<file path="config.mk">
export PLATFORM = asap7
export DESIGN_NAME = stopwatch_ctrl
export DESIGN_NICKNAME = d
export VERILOG_FILES = /design/src/rtl/stopwatch_pkg.sv /design/src/rtl/stopwatch_ctrl_bcd_digit.sv /design/src/rtl/stopwatch_ctrl.sv
export SDC_FILE = /design/constraint.sdc
export NUM_CORES = 1
export LEC_CHECK = 0
export ABC_CLOCK_PERIOD_IN_PS = 259
export BUFFER_PORTS_ARGS = -buffer_cell BUFx2_ASAP7_75t_R
export CAP_MARGIN = 25
export CORE_ASPECT_RATIO = 0.75
export CORE_UTILIZATION = 50
export CORNER = TC
export DETAILED_ROUTE_END_ITERATION = 8
export GPL_TIMING_DRIVEN = 0
export PLACE_DENSITY = 0.72
export SYNTH_ARGS = -nofsm -noshare
export SYNTH_HDL_FRONTEND = slang
export SYNTH_SLANG_ARGS = --single-unit
</file>
<file path="constraint.sdc">
# times in ps, capacitances in fF
create_clock -name clk -period 259 [get_ports clk]
set_input_delay 12.95 -clock clk [delete_from_list [all_inputs] [get_ports clk]]
set_output_delay 12.95 -clock clk [all_outputs]
set_load 10 [all_outputs]
</file>
<file path="src/rtl/stopwatch_pkg.sv">
// Shared types and constants for the stopwatch controller.
//   sw_state_t : FSM state encoding (IDLE=0, RUN=1, PAUSE=2, HOLD=3)
//   bcd_t      : one 4-bit BCD decade digit
//   BCD_MAX    : largest legal digit value
package stopwatch_pkg;

  typedef enum logic [1:0] {
    IDLE  = 2'd0,
    RUN   = 2'd1,
    PAUSE = 2'd2,
    HOLD  = 2'd3
  } sw_state_t;

  typedef logic [3:0] bcd_t;

  localparam bcd_t BCD_MAX = 4'd9;

endpackage

</file>
<file path="src/rtl/stopwatch_ctrl_bcd_digit.sv">
// One decade digit counting 0..9.
// Ports:
//   clk, reset : clock and asynchronous active-high reset
//   en         : advance the digit by one on this edge
//   clr        : synchronous return to zero (wins over en)
//   digit      : current digit value
//   carry      : en while the digit sits at 9 (feeds the next decade)
module bcd_digit
  import stopwatch_pkg::*;
(
  input  logic clk,
  input  logic reset,
  input  logic en,
  input  logic clr,
  output bcd_t digit,
  output logic carry
);

  // Wraps 9 -> 0 so the digit can never hold 0xA..0xF.
  function automatic bcd_t bcd_inc(input bcd_t d);
    if (d >= BCD_MAX) begin
      return '0;
    end
    return d + 4'd1;
  endfunction

  always_ff @(posedge clk or posedge reset) begin
    if (reset) begin
      digit <= '0;
    end else if (clr) begin
      digit <= '0;
    end else if (en) begin
      digit <= bcd_inc(digit);
    end
  end

  assign carry = en && (digit == BCD_MAX);

endmodule

</file>
<file path="src/rtl/stopwatch_ctrl.sv">
// Two-digit BCD stopwatch controller (00..99).
// Parameter:
//   TICK_DIV   : clock cycles per count increment (>= 1)
// Ports:
//   clk, reset : clock and asynchronous active-high reset
//   start_stop : one-cycle pulse, start / stop / resume
//   lap        : one-cycle pulse, freeze / unfreeze the display
//   clear      : one-cycle pulse, return to zero (only acts in PAUSE)
//   disp       : BCD display, [7:4] tens, [3:0] ones
//   state      : FSM state encoding
//   running    : high in RUN or HOLD
//   wrap       : one-cycle pulse after the 99 -> 00 rollover
module stopwatch_ctrl
  import stopwatch_pkg::*;
#(
  parameter int TICK_DIV = 4
)
(
  input  logic       clk,
  input  logic       reset,
  input  logic       start_stop,
  input  logic       lap,
  input  logic       clear,
  output logic [7:0] disp,
  output logic [1:0] state,
  output logic       running,
  output logic       wrap
);

  localparam int PRESC_W = ($clog2(TICK_DIV) > 1) ? $clog2(TICK_DIV) : 1;
  localparam logic [PRESC_W-1:0] PRESC_LAST = PRESC_W'(TICK_DIV - 1);

  sw_state_t          state_q;
  sw_state_t          state_d;
  logic               presc_clr;
  logic               lap_capture;
  logic               count_clr;
  logic [PRESC_W-1:0] presc_q;
  logic               counting;
  logic               tick;
  bcd_t               ones;
  bcd_t               tens;
  logic               ones_carry;
  logic               tens_carry;
  logic [7:0]         lap_reg;
  logic               wrap_p1;

  // Counting is decided by the pre-edge state, so the edge leaving
  // RUN/HOLD still counts and the edge entering RUN does not.
  assign counting = (state_q == RUN) || (state_q == HOLD);
  assign tick     = counting && (presc_q == PRESC_LAST);

  always_ff @(posedge clk or posedge reset) begin
    if (reset) begin
      state_q <= IDLE;
    end else begin
      state_q <= state_d;
    end
  end

  // Priority clear > start_stop > lap; clear only has an effect in PAUSE.
  always_comb begin
    state_d     = state_q;
    presc_clr   = 1'b0;
    lap_capture = 1'b0;
    count_clr   = 1'b0;
    case (state_q)
      IDLE: begin
        if (start_stop) begin
          state_d   = RUN;
          presc_clr = 1'b1;
        end
      end
      RUN: begin
        if (start_stop) begin
          state_d = PAUSE;
        end else if (lap) begin
          state_d     = HOLD;
          lap_capture = 1'b1;
        end
      end
      HOLD: begin
        if (start_stop) begin
          state_d = PAUSE;
        end else if (lap) begin
          state_d = RUN;
        end
      end
      PAUSE: begin
        if (clear) begin
          state_d   = IDLE;
          count_clr = 1'b1;
          presc_clr = 1'b1;
        end else if (start_stop) begin
          state_d = RUN;
        end
      end
      default: begin
        state_d = IDLE;
      end
    endcase
  end

  // Prescaler holds its phase through PAUSE so resumed runs stay exact.
  always_ff @(posedge clk or posedge reset) begin
    if (reset) begin
      presc_q <= '0;
    end else if (presc_clr) begin
      presc_q <= '0;
    end else if (counting) begin
      presc_q <= tick ? '0 : presc_q + PRESC_W'(1);
    end
  end

  bcd_digit u_ones (
    .clk   (clk),
    .reset (reset),
    .en    (tick),
    .clr   (count_clr),
    .digit (ones),
    .carry (ones_carry)
  );

  bcd_digit u_tens (
    .clk   (clk),
    .reset (reset),
    .en    (ones_carry),
    .clr   (count_clr),
    .digit (tens),
    .carry (tens_carry)
  );

  always_ff @(posedge clk or posedge reset) begin
    if (reset) begin
      lap_reg <= 8'h00;
    end else if (lap_capture) begin
      lap_reg <= {tens, ones};
    end
  end

  // Tens carry-out registered: high for the cycle showing 00 after 99.
  always_ff @(posedge clk or posedge reset) begin
    if (reset) begin
      wrap_p1 <= 1'b0;
    end else begin
      wrap_p1 <= tens_carry;
    end
  end

  assign disp    = (state_q == HOLD) ? lap_reg : {tens, ones};
  assign state   = state_q;
  assign running = counting;
  assign wrap    = wrap_p1;

endmodule

</file>
==> results of run 1 <==
-- kinds of logic after synthesis --
| logic type | share of synthesized area |
|---|---|
| other cells | 0.002410 |
| flops | 0.4386 |
| buf+inv | 0.06506 |
| simple gates | 0.2643 |
| compound gates | 0.2297 |
-- worst max-delay path, delay by kind of cell, from the launching register on --
kind,cells,cell delay (ps)
AND/OR/NAND/NOR,2,53
AO/OA/AOI/OAI,1,23
flip-flops,1,72
buffers and inverters,4,88
-- what timing repair did --
item,CTS,global route
hold buffers,2,0
cloned,0,1
setup buffers,3,10
endpoints found under the hold margin,2,0
gates resized for setup,14,12
setup endpoints to repair,8,11
-- worst paths after layout --
check	endpoint	slack [ps]
max in group asynchronous	u_tens.digit[1]$_DFFE_PP0P_	221
max	lap_reg[3]$_DFFE_PP0P_	5
max reg2reg	lap_reg[3]$_DFFE_PP0P_	5
min in group asynchronous	u_ones.digit[3]$_DFFE_PP0P_	5
min	state[1]$_DFFE_PP0P_	4
min reg2reg	lap_reg[7]$_DFFE_PP0P_	71
-- power groups by stage --
stage / Sequential [mW] / Clock (mW) / Combinational [mW]
final: 0.172 / 0.0444 / 0.301
after global routing: 0.175 / 0.0477 / 0.311
after CTS: 0.175 / 0.0452 / 0.257
after detailed placement: 0.181 / 0 / 0.237
after global placement: 0.180 / 0 / 0.235
after floorplan: 0.176 / 0 / 0.205
-- layout make-up --
cell class	count	area (um2)	area share
Sequential cell	21	7.961	0.3354
Multi-Input combinational cell	87	9.025	0.3802
Timing Repair Buffer	32	3.106	0.1308
Buffer	5	0.6269	0.02641
Clock buffer	4	0.2916	0.01229
Tie cell	21	0.9185	0.03870
Tap cell	38	1.108	0.04668
Inverter	15	0.6998	0.02948
-- synthesized netlist by cell type, drive strengths merged (3+ instances only) --
library cell	instances
AND3	6
OR3	3
OA21	22
OR4	3
OAI21	4
AND2	3
OR2	3
DFFASRHQN	21
INV	15
NOR2	6
NAND2	17
AO21	6
BUF	5
AND4	4
-- metal layers --
layer	part of all wire	track usage	wire length (um)
M4	0.099	0.03318	32
M7	0	0	0
M2	0.40	0.1462	130
M6	0	0	0
M5	0.012	0.01396	4
M3	0.48	0.1169	156
-- stage by stage --
step / cells / total power [mW] / util / worst slack (ps)
final: 223 / 0.5178 / 0.6694 / 4.714
after global routing: 223 / 0.5334 / 0.6694 / -4.196
after CTS: 212 / 0.4776 / 0.6328 / 0.1451
after detailed placement: 203 / 0.4175 / 0.6028 / -18.00
after global placement: 203 / 0.4149 / 0.6028 / -15.81
after floorplan: 149 / 0.3808 / - / 0.9442
==> impl_metrics.toml, run 1 <==
[floorplanning]
die-area_um2 = 64.65
rows = 19
ios = 17
die_w_um = 8.957
initial_utilization = 0.5119
core-area_um2 = 35.46
die_h_um = 7.218

[layout]
antenna_cells = 0
final_common_cell = "OA21x2"
most-common-layout-cells = "22 x OA21x2, 21 x DFFASRHQNx1, 21 x TIEHIx1, 17 x NAND2x1, 16 x BUFx2"
final_nets = 191
largest_register_ffs = 8
fillers = 196
syn_to_final_growth_pct = 30.76
drive_gt1_frac = 0.4378
fin_area_um2 = 23.74

[clock_network]
clk_pin_slew_ps = 35
cts_tree = "built"
cts.path.max_buffers = 2
clock_latency_ps = 47
clock_sinks = 21
root_buffer = "BUFx2"
numCtsBuffers = 3
ctsHtreeMaxLevel = 1

[logic_synthesis]
synth-seq-cells = 21
postSynthCellCount = 129
ys_seq_area_frac = 0.4386
yosys-top-cells-area = "DFFASRHQNx1 44%, OA21x2 12%, NAND2x1 8.2%"
netlist_area_um2 = 18.15
synthArstFlopShare = 1.000
yosysWarnings = 1
synth_top_area_share = 0.4386
ys.flop_type = "DFFASRHQNx1"
avgSynthCellArea_um2 = 0.1407
yosys.area.top_type = "DFFASRHQNx1"
synth_cell_types = 29

[pwr]
share_seq_of_total_power = 0.333
p_per_area_nw_per_um2 = 21810
p_sw_frac = 0.4349
p_switching_uw = 225.1
power.internal_uw = 292.6
vdd_drop_max_uv = 4536
leakagePower_nw = 19.43
p_comb_frac = 0.582
clkPwrFrac = 0.086

[setup_path]
critical_path_class = "reg2reg"
worstSetupEndpointType = "flop"
path_cells = "BUFx3 > INVx3 > OR4x2 > BUFx4f > BUFx6f > NAND2x1 > OA21x2"
start_kind = "flop"
worst_path_largest_cell_delay_ps = 73
worstPathArrival_ps = 286
critPathSlowestCell = "DFFASRHQNx1"
rr_worst_depth = 7
crit_start = "state[1]$_DFFE_PP0P_"
r2r_start = "state[1]$_DFFE_PP0P_"
path_max_fanout = 10
cp.required_ps = 291

[routing]
vias = 1343
drt-total-wl_um = 323
first_pass_iters = 2
drtAntennaViolNets = 0
routed_via_density = 6.022
drtIter0Drc = 2
routedWlPerCell_um = 1.448
drc = 0

[global_route]
grt_pass1_vias = 1190
overflow = 0
track_usage = 0.06298
grt_pass1_wl_um = 519
grt_max_degree = 22

[timing]
timing.final.crit_share = 0.9818
setup-violations-final = 0
relSlewSlack = 0.4275
rsz0062_at_grt = "true"
drv_slew = 0
worst_pin_slew_ps = 183.2
fin_crit_ps = 254.3
fin_skew_ps = 3.684
tns_ps = 0
max_freq_mhz = 3933
hold_viol_final = 0
hold_slack_ps = 3.509

[place]
gp_congestion = 0.5151
port_buffers = 16
dpl_cell_area_um2 = 21.37
post-dp-hpwl_um = 224.3

[min_path]
hold_depth = 4
hold_class = "in2reg"
hp-start = "clear"

[flow_run]
maxCapViolCount = 0

[status]
status = "completed"
Power figures use the tool's default switching activity.
==> run 2: changes to the inputs <==
--- a/config.mk
+++ b/config.mk
@@ -9,11 +9,10 @@
 export BUFFER_PORTS_ARGS = -buffer_cell BUFx2_ASAP7_75t_R
 export CAP_MARGIN = 25
 export CORE_ASPECT_RATIO = 0.75
-export CORE_UTILIZATION = 50
+export CORE_UTILIZATION = 39
 export CORNER = TC
 export DETAILED_ROUTE_END_ITERATION = 8
 export GPL_TIMING_DRIVEN = 0
-export PLACE_DENSITY = 0.72
 export SYNTH_ARGS = -nofsm -noshare
 export SYNTH_HDL_FRONTEND = slang
 export SYNTH_SLANG_ARGS = --single-unit
==> run 2 against run 1 <==
  * The run now ends with negative setup slack unresolved
  * Hold slack improved by 2.4 ps
  * Wire length rose by 7.7%
  * Register-to-register slack improved by 3 ps
  * Design area rose by 1.5%
  * Total power rose by 2.6%
  * Flip-flop and latch count did not move
  * Global-route usage fell by 1.0 points
  * Fmax fell by 2.7%
  * Final cell count rose by 1.8%
  * Clock-buffer cell count did not move
  * Clock power rose by 31%
  * Critical endpoint is now disp[3]
==> impl_metrics.toml, run 2 (synthesis results as in run 1) <==
[clock_network]
ctsHtreeMaxLevel = 1
clk_pin_slew_ps = 38
cts_tree = "built"
numCtsBuffers = 3
root_buffer = "BUFx2"
cts.path.max_buffers = 2
clock_sinks = 21
clock_latency_ps = 48

[setup_path]
critPathSlowestCell = "DFFASRHQNx1"
worstPathArrival_ps = 248
worst_path_largest_cell_delay_ps = 70
critical_path_class = "reg2out"
crit_path_frequent_cell = "BUFx6f"
crit_family = "buffers and inverters"
path_buf_inv = 3
cp.required_ps = 246
worstSetupEndpointType = "primary output"
path_max_fanout = 6
path_cells = "BUFx6f > NOR2x2 > BUFx3 > NAND2x1 > OA21x2 > BUFx6f"
start_kind = "flop"

[floorplanning]
initial_utilization = 0.4089
core-area_um2 = 44.40
die-area_um2 = 78.11
die_h_um = 7.908
die_w_um = 9.877
ios = 17
rows = 21

[routing]
vias = 1393
drtAntennaViolNets = 0
routed_via_density = 6.137
wl_m4_um = 24
drtIter0Drc = 47
routedWlPerCell_um = 1.533
first_pass_iters = 3
wl_m2_um = 152
drt-total-wl_um = 348
wl_m3_um = 160
drc = 0

[global_route]
grt.busiest_layer = "M2"
grt.m3_usage = 0.09388
grt_pass1_vias = 1204
m2_usage = 0.1320
grt_pass1_wl_um = 531
track_usage = 0.05291
grt_max_degree = 22
overflow = 0
grtUsagem4 = 0.01965

[timing]
setup-violations-final = 4
fin_crit_ps = 261.4
drv_slew = 0
max_freq_mhz = 3825
rsz0062_at_grt = "true"
tns_ps = -4.287
hold_viol_final = 0
setup_slack_ps = -2.419
relSlewSlack = 0.4235
worst_pin_slew_ps = 184.5
timing.final.crit_share = 1.009
fin_skew_ps = 4.922

[layout]
final_nets = 191
final_common_cell = "OA21x2"
largest_register_ffs = 8
drive_gt1_frac = 0.4486
final_cells = 227
fin_area_um2 = 24.10
most-common-layout-cells = "22 x OA21x2, 21 x DFFASRHQNx1, 21 x TIEHIx1, 15 x NAND2x1, 15 x BUFx2"
syn_to_final_growth_pct = 32.77
antenna_cells = 0

[place]
numPlacedInstances = 207
port_buffers = 16
post-dp-hpwl_um = 227.4
dpl_cell_area_um2 = 21.49
gp_congestion = 0.5270
dp_slack_ps = -14.41

[pwr]
p_per_area_nw_per_um2 = 22050
leakagePower_nw = 19.96
vdd_drop_max_uv = 7543

[min_path]
hold_class = "in2async"

[status]
failed_checks = "negative setup slack"
status = "complete, but fails checks"

[flow_run]
maxCapViolCount = 0
## run 2: path summary, 6_finish.rpt
| check | startpoint | depth (start not counted) | to | slack [ps] |
|---|---|---|---|---|
| max | state[0]$_DFFE_PP0P_ | 6 | disp[3] | -2 |
| min | reset | 2 | u_tens.digit[1]$_DFFE_PP0P_ | 6 |
| max reg2reg | u_ones.digit[0]$_DFFE_PP0P_ | 4 | u_tens.digit[1]$_DFFE_PP0P_ | 7 |
| min reg2reg | lap_reg[7]$_DFFE_PP0P_ | 2 | lap_reg[7]$_DFFE_PP0P_ | 70 |
| max in group asynchronous | reset | 2 | u_ones.digit[1]$_DFFE_PP0P_ | 221 |
| min in group clk | start_stop | 4 | state[0]$_DFFE_PP0P_ | 11 |
## run 2: metal layers
layer  up-vias  part of all wire
M7           -                 0
M2         784              0.44
M3          66              0.46
M6           0                 0
M4          11             0.069
M1         532                 -
M5           0             0.032
## run 2: per-stage QoR
stage               utilization  power, mW  hold WS (ps)
floorplan                     -     0.3808         28.82
global placement         0.4841     0.4158         48.45
detailed placement       0.4841     0.4181         48.96
CTS                      0.5218     0.5079         5.407
global route             0.5429     0.5479         9.477
finish                   0.5429     0.5314         5.882
## run 2: worst register-to-register path, delay by kind of cell (launching register included)
kind	cells	stage delay, ps
AND/OR/NAND/NOR	2	97
flip-flops	1	80
buffers and inverters	1	35
AO/OA/AOI/OAI	1	27
## run 2: power by group
group          leakage (nW)  switching [mW]  total, mW  internal (mW)
Sequential             3.56          0.0439      0.176          0.132
Combinational          15.9           0.155      0.297          0.142
Clock                 0.512          0.0300     0.0581         0.0281
## run 2: area by class of cell
class,instances,area [um2]
Multi-Input combinational cell,87,9.142
Sequential cell,21,7.961
Inverter,15,0.6998
Fill cell,240,20.30
Clock buffer,4,0.4228
Timing Repair Buffer,32,3.106
Buffer,5,0.6269
Tie cell,21,0.9185
Tap cell,42,1.225
## run 2: repair_timing
item / CTS / global route
hold buffers: 3 / 0
resized for setup: 24 / 8
cloned: 0 / 2
setup buffers: 5 / 6
setup endpoints to repair: 8 / 12
hold endpoints to repair: 2 / 0
pin swaps: 0 / 1
==> run 3: changes to the inputs <==
--- a/config.mk
+++ b/config.mk
@@ -9,10 +9,12 @@
 export BUFFER_PORTS_ARGS = -buffer_cell BUFx2_ASAP7_75t_R
 export CAP_MARGIN = 25
 export CORE_ASPECT_RATIO = 0.75
-export CORE_UTILIZATION = 39
+export CORE_UTILIZATION = 57
 export CORNER = TC
 export DETAILED_ROUTE_END_ITERATION = 8
 export GPL_TIMING_DRIVEN = 0
+export PLACE_DENSITY = 0.8
+export SKIP_LAST_GASP = 1
 export SYNTH_ARGS = -nofsm -noshare
 export SYNTH_HDL_FRONTEND = slang
 export SYNTH_SLANG_ARGS = --single-unit
==> run 3 against run 2 <==
  * The run now ends clean
  * Total power fell by 1.8%
  * Critical path depth unchanged
  * First-iteration DRC count down 60%
  * Sequential power about the same
  * Fmax grew 1.4%
  * Core utilization increased by 26 points
  * Global-route usage grew 2.0 points
  * Hold slack worse by 1.3 ps
  * Final cell count down 3.5%
  * Clock skew fell by 0.39 ps
  * Worst setup slack improved by 3.6 ps
  * Largest cell class unchanged
==> impl_metrics.toml, run 3 (synthesis results as in run 1) <==
[floorplanning]
initial_utilization = 0.6103
die-area_um2 = 58.65
die_w_um = 8.516
ios = 17
die_h_um = 6.887
core-area_um2 = 29.74
rows = 17

[layout]
final_nets = 191
most-common-layout-cells = "22 x OA21x2, 21 x DFFASRHQNx1, 21 x TIEHIx1, 15 x NAND2x1, 15 x BUFx2"
largest_register_ffs = 8
syn_to_final_growth_pct = 31.33
fillers = 139
drive_gt1_frac = 0.4486
final_util = 0.8015
multi_input_area_um2 = 9.142
final_common_cell = "OA21x2"
antenna_cells = 0
seqCellArea_um2 = 7.961

[status]
status = "completed"

[routing]
drc = 0
routedWlPerCell_um = 1.607
first_pass_iters = 3
drt-total-wl_um = 352
drtAntennaViolNets = 0
vias = 1423
drtIter0Drc = 19
routed_via_density = 6.498

[global_route]
track_usage = 0.07262
grt_pass1_wl_um = 544
m2_usage = 0.1659
grtUsagem4 = 0.02348
overflow = 0
grt.busiest_layer = "M2"
grt_max_degree = 22
grt.m3_usage = 0.1408
grt_pass1_vias = 1245

[clock_network]
numCtsBuffers = 3
ctsHtreeMaxLevel = 1
cts_tree = "built"
clock_sinks = 21
clk_pin_slew_ps = 34
cts.path.max_buffers = 2
root_buffer = "BUFx2"
clock_latency_ps = 47

[setup_path]
path_buf_inv = 3
worstSetupEndpointType = "primary output"
path_cells = "BUFx6f > NOR2x2 > BUFx6f > NAND2x1 > OA21x2 > BUFx6f"
critical_path_class = "reg2out"
cp.required_ps = 246
critPathSlowestCell = "DFFASRHQNx1"
crit_family = "buffers and inverters"
worstPathArrival_ps = 245
path_max_fanout = 6
worst_path_largest_cell_delay_ps = 64
crit_path_frequent_cell = "BUFx6f"
start_kind = "flop"

[place]
port_buffers = 16
dp_slack_ps = -15.43
gp_congestion = 0.4816
post-dp-hpwl_um = 239.9

[timing]
max_freq_mhz = 3879
fin_crit_ps = 257.8
setup_slack_ps = 1.184
setup-violations-final = 0
worst_pin_slew_ps = 177.9
hold_slack_ps = 4.550
drv_slew = 0
fin_skew_ps = 4.528
relSlewSlack = 0.4442
rsz0062_at_grt = "true"
timing.final.crit_share = 0.9954
hold_viol_final = 0

[pwr]
leakagePower_nw = 20.00
p_per_area_nw_per_um2 = 21900
total_power_uw = 522.0
vdd_drop_max_uv = 4498

[min_path]
hold_class = "in2async"

[flow_run]
maxCapViolCount = 0
run 3: layout make-up:
cell class / instances / share of cell area
clock buffers: 4 / 0.01223
well taps: 34 / 0.04159
multi-input cells: 87 / 0.3835
repair buffers: 33 / 0.1394
flip-flops and latches: 21 / 0.3339
inverters: 15 / 0.02936
plain buffers: 4 / 0.02141
tie cells: 21 / 0.03853
run 3: final timing paths:
check                                               to  depth (start not counted)              startpoint  slack (ps)
max in group asynchronous       presc_q[1]$_DFFE_PP0P_                          2                   reset         222
setup / recovery                               disp[5]                          6    state[0]$_DFFE_PP0P_           1
min in group clk                  state[1]$_DFFE_PP0P_                          4                   clear           5
setup reg to reg           u_tens.digit[1]$_DFFE_PP0P_                          4  presc_q[0]$_DFFE_PP0P_           5
hold reg to reg                 lap_reg[2]$_DFFE_PP0P_                          2  lap_reg[2]$_DFFE_PP0P_          72
hold / removal                    state[0]$_DFFE_PP0P_                          2                   reset           5
run 3: where the power goes:
group	internal (mW)	total [mW]	switching, mW	leakage [nW]
combinational	0.144	0.303	0.160	16.2
clock	0.0158	0.0433	0.0275	0.273
sequential	0.132	0.175	0.0430	3.56
total	0.292	0.522	0.230	20.0
run 3: layer usage:
metal  vias up  routed length, um
M1         532                  -
M2         773                121
M3         101                187
M4          17                 30
M5           0                 13
M6           0                  0
M7           -                  0
run 3: per-stage QoR:
step | setup TNS, ps | instance area, um2 | std cells
2_1_floorplan | 0 | 19.10 | 149
3_3_place_gp | -51.20 | 21.26 | 199
3_5_place_dp | -61.47 | 21.26 | 199
4_1_cts | 0 | 22.61 | 212
5_1_grt | -25.31 | 23.84 | 219
6_report | 0 | 23.84 | 219
run 3: what timing repair did:
item                                    in CTS  in global routing
hold buffers                                 2                  0
endpoints found under the setup margin       8                 13
gates resized for setup                     14                 19
pin swaps                                    0                  1
hold endpoints to repair                     2                  0
cloned                                       0                  1
setup buffers                                7                  7
